$ cat src/rtl/mem_port_arbiter.sv
// Single-outstanding arbiter sharing one memory port between instruction fetch and the
// data load/store path; data has priority, bounded by a fetch starvation guard.
module mem_port_arbiter #(
    parameter int unsigned ADDR_W       = 64,
    parameter int unsigned DATA_W       = 64,
    parameter int unsigned STARVE_LIMIT = 4
) (
    input  logic              clock,
    input  logic              reset,
    input  logic              if_req_i,
    input  logic [ADDR_W-1:0] if_addr_i,
    input  logic              if_flush_i,
    output logic              if_rvalid_o,
    output logic [31:0]       if_rdata_o,
    input  logic              d_req_i,
    input  logic              d_we_i,
    input  logic [ADDR_W-1:0] d_addr_i,
    input  logic [DATA_W-1:0] d_wdata_i,
    input  logic [7:0]        d_wmask_i,
    output logic              d_rvalid_o,
    output logic [DATA_W-1:0] d_rdata_o,
    output logic              m_req_o,
    output logic              m_we_o,
    output logic [ADDR_W-1:0] m_addr_o,
    output logic [DATA_W-1:0] m_wdata_o,
    output logic [7:0]        m_wmask_o,
    input  logic              m_gnt_i,
    input  logic              m_rvalid_i,
    input  logic [DATA_W-1:0] m_rdata_i
);

    localparam int unsigned SW = $clog2(STARVE_LIMIT + 1);

    typedef enum logic [2:0] {StIdle, StIssueIf, StWaitIf, StIssueD, StWaitD} state_e;

    state_e            state_q, state_d;
    logic [SW-1:0]     streak_q, streak_d;
    logic              drop_q, drop_d;
    logic [ADDR_W-1:0] addr_q, addr_d;
    logic              we_q, we_d;
    logic [DATA_W-1:0] wdata_q, wdata_d;
    logic [7:0]        wmask_q, wmask_d;
    logic              if_rvalid_q, if_rvalid_d;
    logic [31:0]       if_rdata_q, if_rdata_d;
    logic              d_rvalid_q, d_rvalid_d;
    logic [DATA_W-1:0] d_rdata_q, d_rdata_d;

    logic [DATA_W-1:0] fetch_shifted;
    logic              unused_addr_lsb;

    // Halfword offset within the beat selects the instruction window; offset 3 zero-fills.
    assign fetch_shifted   = m_rdata_i >> {addr_q[2:1], 4'b0000};
    assign unused_addr_lsb = addr_q[0];

    always_comb begin
        state_d     = state_q;
        streak_d    = streak_q;
        drop_d      = drop_q;
        addr_d      = addr_q;
        we_d        = we_q;
        wdata_d     = wdata_q;
        wmask_d     = wmask_q;
        if_rvalid_d = 1'b0;
        if_rdata_d  = if_rdata_q;
        d_rvalid_d  = 1'b0;
        d_rdata_d   = d_rdata_q;

        unique case (state_q)
            StIdle: begin
                drop_d = 1'b0;
                if (!if_req_i) streak_d = '0;
                if (d_req_i && (streak_q < SW'(STARVE_LIMIT))) begin
                    state_d = StIssueD;
                    addr_d  = d_addr_i;
                    we_d    = d_we_i;
                    wdata_d = d_wdata_i;
                    wmask_d = d_wmask_i;
                    if (if_req_i) streak_d = streak_q + SW'(1);
                end else if (if_req_i && !if_flush_i) begin
                    state_d  = StIssueIf;
                    addr_d   = if_addr_i;
                    we_d     = 1'b0;
                    wdata_d  = '0;
                    wmask_d  = '0;
                    streak_d = '0;
                end
            end
            StIssueIf: begin
                if (m_gnt_i) begin
                    state_d = StWaitIf;
                    if (if_flush_i) drop_d = 1'b1;
                end else if (if_flush_i) begin
                    state_d = StIdle;
                end
            end
            StWaitIf: begin
                if (if_flush_i) drop_d = 1'b1;
                if (m_rvalid_i) begin
                    state_d = StIdle;
                    drop_d  = 1'b0;
                    if (!drop_q && !if_flush_i) begin
                        if_rvalid_d = 1'b1;
                        if_rdata_d  = fetch_shifted[31:0];
                    end
                end
            end
            StIssueD: begin
                if (m_gnt_i) state_d = StWaitD;
            end
            StWaitD: begin
                if (m_rvalid_i) begin
                    state_d    = StIdle;
                    d_rvalid_d = 1'b1;
                    d_rdata_d  = m_rdata_i;
                end
            end
            default: state_d = StIdle;
        endcase
    end

    always_ff @(posedge clock or posedge reset) begin
        if (reset) begin
            state_q     <= StIdle;
            streak_q    <= '0;
            drop_q      <= 1'b0;
            addr_q      <= '0;
            we_q        <= 1'b0;
            wdata_q     <= '0;
            wmask_q     <= '0;
            if_rvalid_q <= 1'b0;
            if_rdata_q  <= '0;
            d_rvalid_q  <= 1'b0;
            d_rdata_q   <= '0;
        end else begin
            state_q     <= state_d;
            streak_q    <= streak_d;
            drop_q      <= drop_d;
            addr_q      <= addr_d;
            we_q        <= we_d;
            wdata_q     <= wdata_d;
            wmask_q     <= wmask_d;
            if_rvalid_q <= if_rvalid_d;
            if_rdata_q  <= if_rdata_d;
            d_rvalid_q  <= d_rvalid_d;
            d_rdata_q   <= d_rdata_d;
        end
    end

    always_comb begin
        m_req_o   = (state_q == StIssueIf) || (state_q == StIssueD);
        m_addr_o  = m_req_o ? {addr_q[ADDR_W-1:3], 3'b000} : '0;
        m_we_o    = (state_q == StIssueD) && we_q;
        m_wdata_o = (state_q == StIssueD) ? wdata_q : '0;
        m_wmask_o = (state_q == StIssueD) ? wmask_q : '0;
    end

    assign if_rvalid_o = if_rvalid_q;
    assign if_rdata_o  = if_rdata_q;
    assign d_rvalid_o  = d_rvalid_q;
    assign d_rdata_o   = d_rdata_q;

endmodule
$ cat config.mk
export PLATFORM = ihp-sg13g2
export DESIGN_NAME = mem_port_arbiter
export DESIGN_NICKNAME = d
export VERILOG_FILES = /design/src/rtl/mem_port_arbiter.sv
export SDC_FILE = /design/constraint.sdc
export NUM_CORES = 1
export LEC_CHECK = 0
export BUFFER_PORTS_ARGS = -buffer_cell sg13g2_buf_4
export CAP_MARGIN = 40
export CELL_PAD_IN_SITES_DETAIL_PLACEMENT = 1
export CELL_PAD_IN_SITES_GLOBAL_PLACEMENT = 1
export CORE_MARGIN = 25
export CORE_UTILIZATION = 41
export CTS_BUF_LIST = sg13g2_buf_2
export CTS_CLUSTER_SIZE = 8
export DETAILED_ROUTE_END_ITERATION = 10
export PLACE_DENSITY = 0.91
export SYNTH_ARGS = -nofsm -noshare
export SYNTH_HDL_FRONTEND = slang
export SYNTH_SLANG_ARGS = --single-unit
$ cat constraint.sdc
create_clock -name clock -period 5.1 [get_ports clock]
set_input_delay 0.255 -clock clock [delete_from_list [all_inputs] [get_ports clock]]
set_output_delay 0.255 -clock clock [all_outputs]
set_load 0.01 [all_outputs]
==> metrics.txt, run 1 <==
cell count after placement 1547; Post-Syn Area 21210 sq um; Fillers 3091; Setup Crit Path Kind register to output port; fin nets 2027; H-tree depth 3; CTS tree built; number of synthesized register bits 241; GRT Util Overall 12.67%; logic gate share of total power 35.3%; Final Setup Violations 0; Final Hold Slack 91.82 ps; switching power 2.165 mW; root buffer cell buf_2; peak supply drop 4.281 mV; Final Non-Filler Cells 1785; antenna cells 0; starting density of the core 41.97%; drt first-iter violations 852; Via-to-Cell Ratio 6.091; per-cell routed wire length 43.17 um; clock sink total 241; fraction of layout cells with a size suffix above 1 32.32%; # Max-Cap Violations 0; Clock Tree Buf Depth 3; Vert. Die Dim 277.4 um; First-pass DRT Iterations 5; Post-Route WL 77.07 mm; CP Launch Type register; worst-path maximum fanout 8; most frequent CP cell buf_1; Setup TNS 0 ps; Die W 277.4 um; Clock Skews 46.39 ps; # Taps 0; Clock Latency Late Sink 490 ps; CP Capture Type output port; CP Data Required Time 4850 ps; die area 76970 sq um; DRT antenna net count 0; initial antenna violation count 1; TritonCTS buffer count 65; Net Sw Frac 28.71%; vias 10870; power density over the cells 242.8 nW/um^2; core region area 50530 sq um; CP delay by family, top buffers and inverters; post-route cell area 31050 sq um; post-synth cell types 23; Util after Layout 61.46%; CP Cell Sequence buf_1 > nor2b_1 > and2_1 > buf_1 > buf_1 > buf_1 > buf_1 > and2_1 > buf_4; Rows 59; P&R area growth vs syn 46.42%; Slew Viols, Final 0; Crit path arrival time 2490 ps; Port Buffers 502; slowest stage cell on the critical path nor2b_1; RD Place Congestion 0.6295; outcome complete, no violations; max-fanout violation count 0; Synth Warn # 1; CP peak stage delay 360 ps; Worst slew margin 83.15%; Bufs and invs on worst path 6; HP Class input pin to register; first-pass GRT wire length 106.6 mm; Seq/Total Area, Yosys 55.68%; final hold viol count 0; Clock transition at path regs 60 ps; number of global-route vias before repair 11400; clock power share 10.6%; Remaining DRCs 0; Avg Cell Area, Syn 21.44 sq um; Post-DP Area 27970 sq um; worst setup margin 2356 ps; synthesized netlist cell count 989; pin count of the biggest net entering global routing 9; sequential power share 54.0%; # IOs 508; P_leak 1325 nW; DP Worst Slack 2753 ps; fin crit share 53.80%; slew of the pin with the lowest slew margin 422.6 ps; Congestion Overflow GR 0; total power 7.540 mW; HPWL after DPL 55.00 mm; internal power 5.374 mW; fmax 0.3644 GHz; shortest period the worst path allows 2744 ps; RSZ-0062 raised after global routing no
[final cells by class]
type | count | area [sq um] | area share, %
Clock inverter | 32 | 186.9 | 0.6018
Sequential cell | 241 | 11810 | 38.02
Tie cell | 3 | 21.77 | 0.07012
Inverter | 82 | 451.8 | 1.455
Clock buffer | 65 | 589.7 | 1.899
Timing Repair Buffer | 778 | 10570 | 34.04
Multi-Input combinational cell | 584 | 7426 | 23.92
[cell usage after synthesis]
master / n / area, sq um
nor2_1: 5 / 36.29
nand2_1: 37 / 268.5
nand4_1: 2 / 21.77
buf_4: 7 / 101.6
nor2b_1: 21 / 190.5
nand3_1: 1 / 9.072
buf_2: 18 / 163.3
tielo: 1 / 7.258
o21ai_1: 40 / 362.9
dfrbpq_1: 241 / 11810
mux2_1: 223 / 4046
nor2_2: 1 / 10.89
buf_1: 15 / 108.9
nor3_2: 1 / 16.33
a21oi_1: 22 / 199.6
nand2b_1: 4 / 36.29
and2_1: 136 / 1234
inv_4: 1 / 10.89
buf_16: 8 / 362.9
buf_8: 33 / 778.4
a221oi_1: 1 / 14.52
a22oi_1: 90 / 976.4
inv_1: 81 / 440.9
[flip-flops by register name, indices dropped and copies added (netlist names)]
signal,count
if_rdata_o,32
if_rvalid_o,1
d_rvalid_o,1
wdata_q,64
addr_q,63
wmask_q,8
drop_q,1
state_q,3
we_q,1
d_rdata_o,64
streak_q,3
[worst reg2reg max path: stages (launching register included)]
cell	delay (ps)
dfrbpq_1	190
buf_1	140
nor3_2	200
and2_1	240
buf_1	200
buf_1	150
buf_1	150
buf_1	160
buf_1	210
buf_1	170
buf_1	210
a22oi_1	160
inv_1	60
[placed cells by master (no fill, tap or decap), drive strengths merged]
cell type    instances
buf                702
and2               136
inv                114
nand2b               4
nor2                 6
a221oi               1
nor3                 1
nor2b               21
o21ai               40
a22oi               90
nand2               37
tielo                3
mux2               223
nand4                2
nand3                1
dlygate4sd3        141
a21oi               22
dfrbpq             241
[power by group through the flow]
stage / combinational (mW) / clock (mW) / sequential (mW)
2_1_floorplan: 1.45 / 0 / 4.04
3_3_place_gp: 2.38 / 0 / 4.04
3_5_place_dp: 2.49 / 0 / 4.07
4_1_cts: 2.57 / 0.755 / 4.04
5_1_grt: 2.85 / 0.882 / 4.13
6_report: 2.66 / 0.802 / 4.07
[kinds of logic after synthesis]
group                  count (synthesis)  share of synthesized area, %
other                                  1                       0.03423
DFF                                  241                         55.68
AOI/OAI and AO/OA                    153                         7.326
and+or+nand+nor                      208                         8.600
buffers and inverters                163                         9.276
muxes                                223                         19.08
[routing by layer]
layer	vias to the layer above	routed length, um	GRT usage (%)
Metal3	326	30210	17.31
Metal1	5119	-	-
Metal5	-	21	0
Metal4	2	3238	0.8368
Metal2	5425	43600	34.42
[worst paths after layout]
kind,startpoint,to,slack (ps),depth (start not counted)
worst max-delay path,state_q[0]$_DFFE_PP0P_,m_wdata_o[58],2360,9
worst min-delay path,d_addr_i[48],addr_q[48]$_DFFE_PP0P_,90,3
worst max register to register,state_q[0]$_DFFE_PP0P_,wdata_q[59]$_DFFE_PP0P_,2720,12
worst min register to register,drop_q$_DFFE_PP0P_,drop_q$_DFFE_PP0P_,300,2
max in group asynchronous,reset,d_rdata_o[6]$_DFFE_PP0P_,3650,8
min in group asynchronous,reset,addr_q[61]$_DFFE_PP0P_,250,3
[repair_timing]
item | in CTS | in global routing
setup buffers | 0 | 0
hold buffers | 132 | 9
gates resized for setup | 0 | 0
endpoints found under the hold margin | 138 | 10
Note: power is estimated with default switching activity, not from simulation.
==> run 2, diff against run 1 <==
--- a/config.mk
+++ b/config.mk
@@ -10,11 +10,11 @@
 export CELL_PAD_IN_SITES_DETAIL_PLACEMENT = 1
 export CELL_PAD_IN_SITES_GLOBAL_PLACEMENT = 1
 export CORE_MARGIN = 25
-export CORE_UTILIZATION = 41
+export CORE_UTILIZATION = 37
 export CTS_BUF_LIST = sg13g2_buf_2
 export CTS_CLUSTER_SIZE = 8
 export DETAILED_ROUTE_END_ITERATION = 10
-export PLACE_DENSITY = 0.91
+export PLACE_DENSITY = 0.87
 export SYNTH_ARGS = -nofsm -noshare
 export SYNTH_HDL_FRONTEND = slang
 export SYNTH_SLANG_ARGS = --single-unit
==> constraint.sdc (replaced) <==
create_clock -name clock -period 2.2 [get_ports clock]
set_input_delay 0.11 -clock clock [delete_from_list [all_inputs] [get_ports clock]]
set_output_delay 0.11 -clock clock [all_outputs]
set_load 0.01 [all_outputs]
==> metrics.txt, run 2 (synthesis results as in run 1) <==
cell count after placement 1566; Rows 62; Crit path arrival time 2410 ps; R2R Path End addr_q[8]$_DFFE_PP0P_; Congestion Overflow GR 0; WL Metal3 33.19 mm; crit path launch streak_q[2]$_DFFE_PP0P_; Port Buffers 502; # Taps 0; initial antenna violation count 0; final hold viol count 0; switching power 5.261 mW; number of global-route vias before repair 12620; outcome finished, violations left; # Max-Cap Violations 0; Clock Latency Late Sink 500 ps; Worst Reg-to-Reg Cells 7; peak supply drop 13.18 mV; slew of the pin with the lowest slew margin 644.1 ps; Setup TNS 0 ps; Clock transition at path regs 60 ps; post-route cell area 33470 sq um; clock power share 11.3%; shortest period the worst path allows 2084 ps; logic gate share of total power 36.5%; sequential power share 52.3%; CP Launch Type register; First-pass DRT Iterations 5; Remaining DRCs 0; core region area 55910 sq um; Worst slew margin 74.31%; power density over the cells 540.9 nW/um^2; fraction of layout cells with a size suffix above 1 31.60%; die area 83760 sq um; Setup crit end addr_q[8]$_DFFE_PP0P_; first-pass GRT wire length 119.2 mm; Net Sw Frac 29.06%; Via-to-Cell Ratio 6.138; Fillers 3418; TritonCTS buffer count 76; Setup Crit Path Kind register to register; root buffer cell buf_2; internal power 12.84 mW; worst-path maximum fanout 8; fmax 0.4798 GHz; Post-Route WL 84.93 mm; antenna cells 0; # IOs 508; Clock Tree Buf Depth 3; CP Capture Type register; drt first-iter violations 943; vias 11910; Metal4 WL 4.133 mm; most frequent cells in the layout buf_4, dlygate4sd3_1, dfrbpq_1, mux2_1, buf_1; Final Setup Violations 0; Clock Skews 53.79 ps; pin count of the biggest net entering global routing 17; commonest non-fill, non-tap cell in the layout buf_4; Vert. Die Dim 289.4 um; fin nets 2190; R2R setup slack 120 ps; failing checks fanout limit; Die W 289.4 um; fin crit share 94.73%; RD Place Congestion 0.6279; CP Data Required Time 2530 ps; HPWL after DPL 54.69 mm; clock sink total 241; Slew Viols, Final 0; P_leak 1534 nW; H-tree depth 4; GRT Util Overall 12.88%; P&R area growth vs syn 57.83%; RSZ-0062 raised after global routing no; RR Startpoint streak_q[2]$_DFFE_PP0P_; DRT antenna net count 0; WL Metal2 47.58 mm; Final Non-Filler Cells 1940; per-cell routed wire length 43.78 um; HP Class input pin to register; CTS tree built; starting density of the core 37.93%; max-fanout violation count 1; Post-DP Area 28170 sq um
## run 2: cell types whose count changed in the layout (fill, tap and decap cells not counted), sizes merged
| cell | delta |
|---|---|
| dlygate4sd3 | +130 |
| buf | +38 |
| inv | -13 |
## run 2: power by group through the flow
stage          sequential [mW]  clock (mW)  combinational, mW
6_report                  9.46        2.04               6.60
5_1_grt                   9.59        2.25               7.02
4_1_cts                   9.34        1.92               6.22
3_5_place_dp              9.42           0               5.81
3_3_place_gp              9.35           0               5.63
2_1_floorplan             9.29           0               3.36
## run 2: worst min-delay path by stage
stage / from / endpoint / slack [ps] / cells past startpoint
3_3_place_gp: drop_q$_DFFE_PP0P_ / drop_q$_DFFE_PP0P_ / 280 / 2
4_1_cts: d_req_i / state_q[0]$_DFFE_PP0P_ / 40 / 4
3_5_place_dp: if_rdata_o[18]$_DFFE_PP0P_ / if_rdata_o[18]$_DFFE_PP0P_ / 280 / 2
6_report: d_req_i / state_q[0]$_DFFE_PP0P_ / 90 / 4
5_1_grt: d_req_i / state_q[0]$_DFFE_PP0P_ / 20 / 4
2_1_floorplan: m_rvalid_i / state_q[2]$_DFFE_PP0P_ / 190 / 1
## run 2: per-layer routing
metal	part of all wire, %	track usage, %
Metal2	56	34.59
Metal3	39	17.80
Metal4	4.9	0.9562
Metal5	0.016	0
## run 2: what timing repair did
item | CTS | global route
endpoints found under the hold margin | 241 | 0
gates resized for setup | 1 | 1
setup buffers | 0 | 3
gates cloned | 0 | 0
setup endpoints to repair | 11 | 21
hold buffers | 271 | 0
## run 2: layout make-up
class	instances	area, sq um	share of cell area [%]
Inverter	82	457.2	1.366
Sequential cell	241	11810	35.27
Timing Repair Buffer	930	12910	38.56
Clock inverter	19	112.5	0.3361
Multi-Input combinational cell	584	7432	22.20
Tie cell	3	21.77	0.06505
Clock buffer	81	734.8	2.195
## run 2: critical path: stages, from the launching register on
cell	delay, ps
dfrbpq_1	200
nor2b_1	230
buf_1	240
buf_1	250
buf_1	270
mux2_1	240
dlygate4sd3_1	410
mux2_1	120
## run 2: metrics by stage
stage / util (%) / setup WS [ps] / power [mW] / hold slack, ps
floorplan: - / 821.5 / 12.65 / 190.9
global placement: 50.39 / 501.5 / 14.98 / 275.2
detailed placement: 50.39 / 464.4 / 15.23 / 278.9
CTS: 59.82 / 101.7 / 17.48 / 36.92
global route: 59.87 / 14.05 / 18.86 / 15.96
finish: 59.87 / 115.9 / 18.10 / 86.86
==> run 3, diff against run 2 <==
--- a/config.mk
+++ b/config.mk
@@ -10,11 +10,11 @@
 export CELL_PAD_IN_SITES_DETAIL_PLACEMENT = 1
 export CELL_PAD_IN_SITES_GLOBAL_PLACEMENT = 1
 export CORE_MARGIN = 25
-export CORE_UTILIZATION = 37
+export CORE_UTILIZATION = 41
 export CTS_BUF_LIST = sg13g2_buf_2
 export CTS_CLUSTER_SIZE = 8
 export DETAILED_ROUTE_END_ITERATION = 10
-export PLACE_DENSITY = 0.87
+export PLACE_DENSITY = 0.91
 export SYNTH_ARGS = -nofsm -noshare
 export SYNTH_HDL_FRONTEND = slang
 export SYNTH_SLANG_ARGS = --single-unit
==> constraint.sdc (replaced) <==
create_clock -name clock -period 1.95 [get_ports clock]
set_input_delay 0.0975 -clock clock [delete_from_list [all_inputs] [get_ports clock]]
set_output_delay 0.0975 -clock clock [all_outputs]
set_load 0.01 [all_outputs]
==> metrics.txt, run 3 (synthesis results as in run 1) <==
Final Setup Violations 0; H-tree depth 3; sequential power share 52.2%; Crit. path cell count 7; per-cell routed wire length 45.96 um; HPWL after DPL 55.73 mm; clock sink total 241; Via-to-Cell Ratio 6.305; fin nets 2189; initial antenna violation count 1; switching power 6.268 mW; commonest non-fill, non-tap cell in the layout buf_4; outcome complete, no violations; fin crit share 93.77%; DP Worst Slack 374.7 ps; slowest stage cell on the critical path dfrbpq_1; slew of the pin with the lowest slew margin 653.7 ps; R2R Path End addr_q[3]$_DFFE_PP0P_; most frequent cells in the layout buf_4, dlygate4sd3_1, dfrbpq_1, mux2_1, and2_1; Die W 277.4 um; First-pass DRT Iterations 5; max-fanout violation count 0; CP peak stage delay 220 ps; vias 12280; worst-path maximum fanout 8; clock power share 10.5%; starting density of the core 41.97%; # Max-Cap Violations 0; Post-Route WL 89.48 mm; Clock Skews 42.70 ps; Bufs and invs on worst path 4; Net Sw Frac 30.30%; TritonCTS buffer count 65; shortest period the worst path allows 1828 ps; first-pass GRT wire length 123.6 mm; HP Class input pin to register; logic gate share of total power 37.2%; core region area 50530 sq um; Rows 59; P&R area growth vs syn 58.18%; RR Startpoint streak_q[2]$_DFFE_PP0P_; P_leak 1194 nW; # Taps 0; R2R setup slack 140 ps; Worst slew margin 73.93%; worst setup margin 121.5 ps; root buffer cell buf_2; Setup Crit Path Kind register to output port; final hold viol count 0; Crit path arrival time 1730 ps; fmax 0.5469 GHz; number of global-route vias before repair 12750; Clock Latency Late Sink 490 ps; antenna cells 0; drt first-iter violations 926; Slew Viols, Final 0; CP delay by family, top buffers and inverters; power density over the cells 616.6 nW/um^2; Util after Layout 66.39%; RD Place Congestion 0.6262; Congestion Overflow GR 0; Remaining DRCs 0; CP Launch Type register; # IOs 508; Worst Reg-to-Reg Cells 7; crit path launch state_q[0]$_DFFE_PP0P_; fraction of layout cells with a size suffix above 1 31.59%; die area 76970 sq um; CP Capture Type output port; Vert. Die Dim 277.4 um; total power 20.68 mW; pin count of the biggest net entering global routing 9; CP Data Required Time 1850 ps; Clock transition at path regs 90 ps; Setup crit end m_wdata_o[12]; peak supply drop 9.445 mV; CP Cell Sequence buf_2 > nor2b_2 > and2_2 > buf_2 > buf_4 > and2_1 > buf_4; DRT antenna net count 0; CTS tree built; Port Buffers 502; Setup TNS 0 ps; internal power 14.41 mW; Clock Tree Buf Depth 3; GRT Util Overall 14.81%
-- run 3: worst min path at each step --
stage | startpoint | to | slack, ps | cells after the start
after floorplan | m_rvalid_i | state_q[2]$_DFFE_PP0P_ | 180 | 1
after global placement | m_rvalid_i | state_q[2]$_DFFE_PP0P_ | 270 | 2
after detailed placement | m_rvalid_i | state_q[2]$_DFFE_PP0P_ | 270 | 2
after CTS | d_wdata_i[50] | wdata_q[50]$_DFFE_PP0P_ | 180 | 4
after global routing | m_rdata_i[20] | d_rdata_o[20]$_DFFE_PP0P_ | 130 | 3
final | d_wdata_i[60] | wdata_q[60]$_DFFE_PP0P_ | 190 | 4
-- run 3: timing repair --
| item | 4_1_cts | 5_1_grt |
|---|---|---|
| endpoints found under the setup margin | 54 | 122 |
| hold buffers | 271 | 0 |
| hold endpoints to repair | 240 | 0 |
| cloned | 0 | 0 |
| setup buffers | 0 | 5 |
| resized for setup | 2 | 15 |
-- run 3: worst min-delay path, cell delays in order --
cell and delay, ps:
dlygate4sd3_1 360, buf_4 80, a22oi_1 80, inv_1 40
-- run 3: layout make-up --
cell class,instances,area [sq um]
multi-input combinational,584,7435
fill,2976,16980
tie,3,21.77
clock buffer,65,589.7
sequential,241,11810
timing repair buffer,940,13050
clock inverter,32,188.7
inverter,82,457.2
-- run 3: metrics by stage --
step           std cells  hold WS, ps  cell area (sq um)
2_1_floorplan        991        178.4              21230
3_3_place_gp        1574        273.2              28270
3_5_place_dp        1574        274.4              28270
4_1_cts             1942        182.5              33480
5_1_grt             1947        125.2              33540
6_report            1947        186.6              33540
-- run 3: power by group through the flow --
stage | Combinational (mW) | Clock, mW | Sequential [mW]
global route | 8.13 | 2.37 | 10.9
detailed placement | 6.65 | 0 | 10.7
finish | 7.70 | 2.17 | 10.8
floorplan | 3.79 | 0 | 10.5
global placement | 6.38 | 0 | 10.6
CTS | 7.11 | 1.95 | 10.6
-- run 3: per-layer routing --
layer | wire length [um] | global-route usage, %
Metal2 | 49870 | 40.05
Metal3 | 34950 | 20.19
Metal4 | 4635 | 1.222
Metal5 | 20 | 0
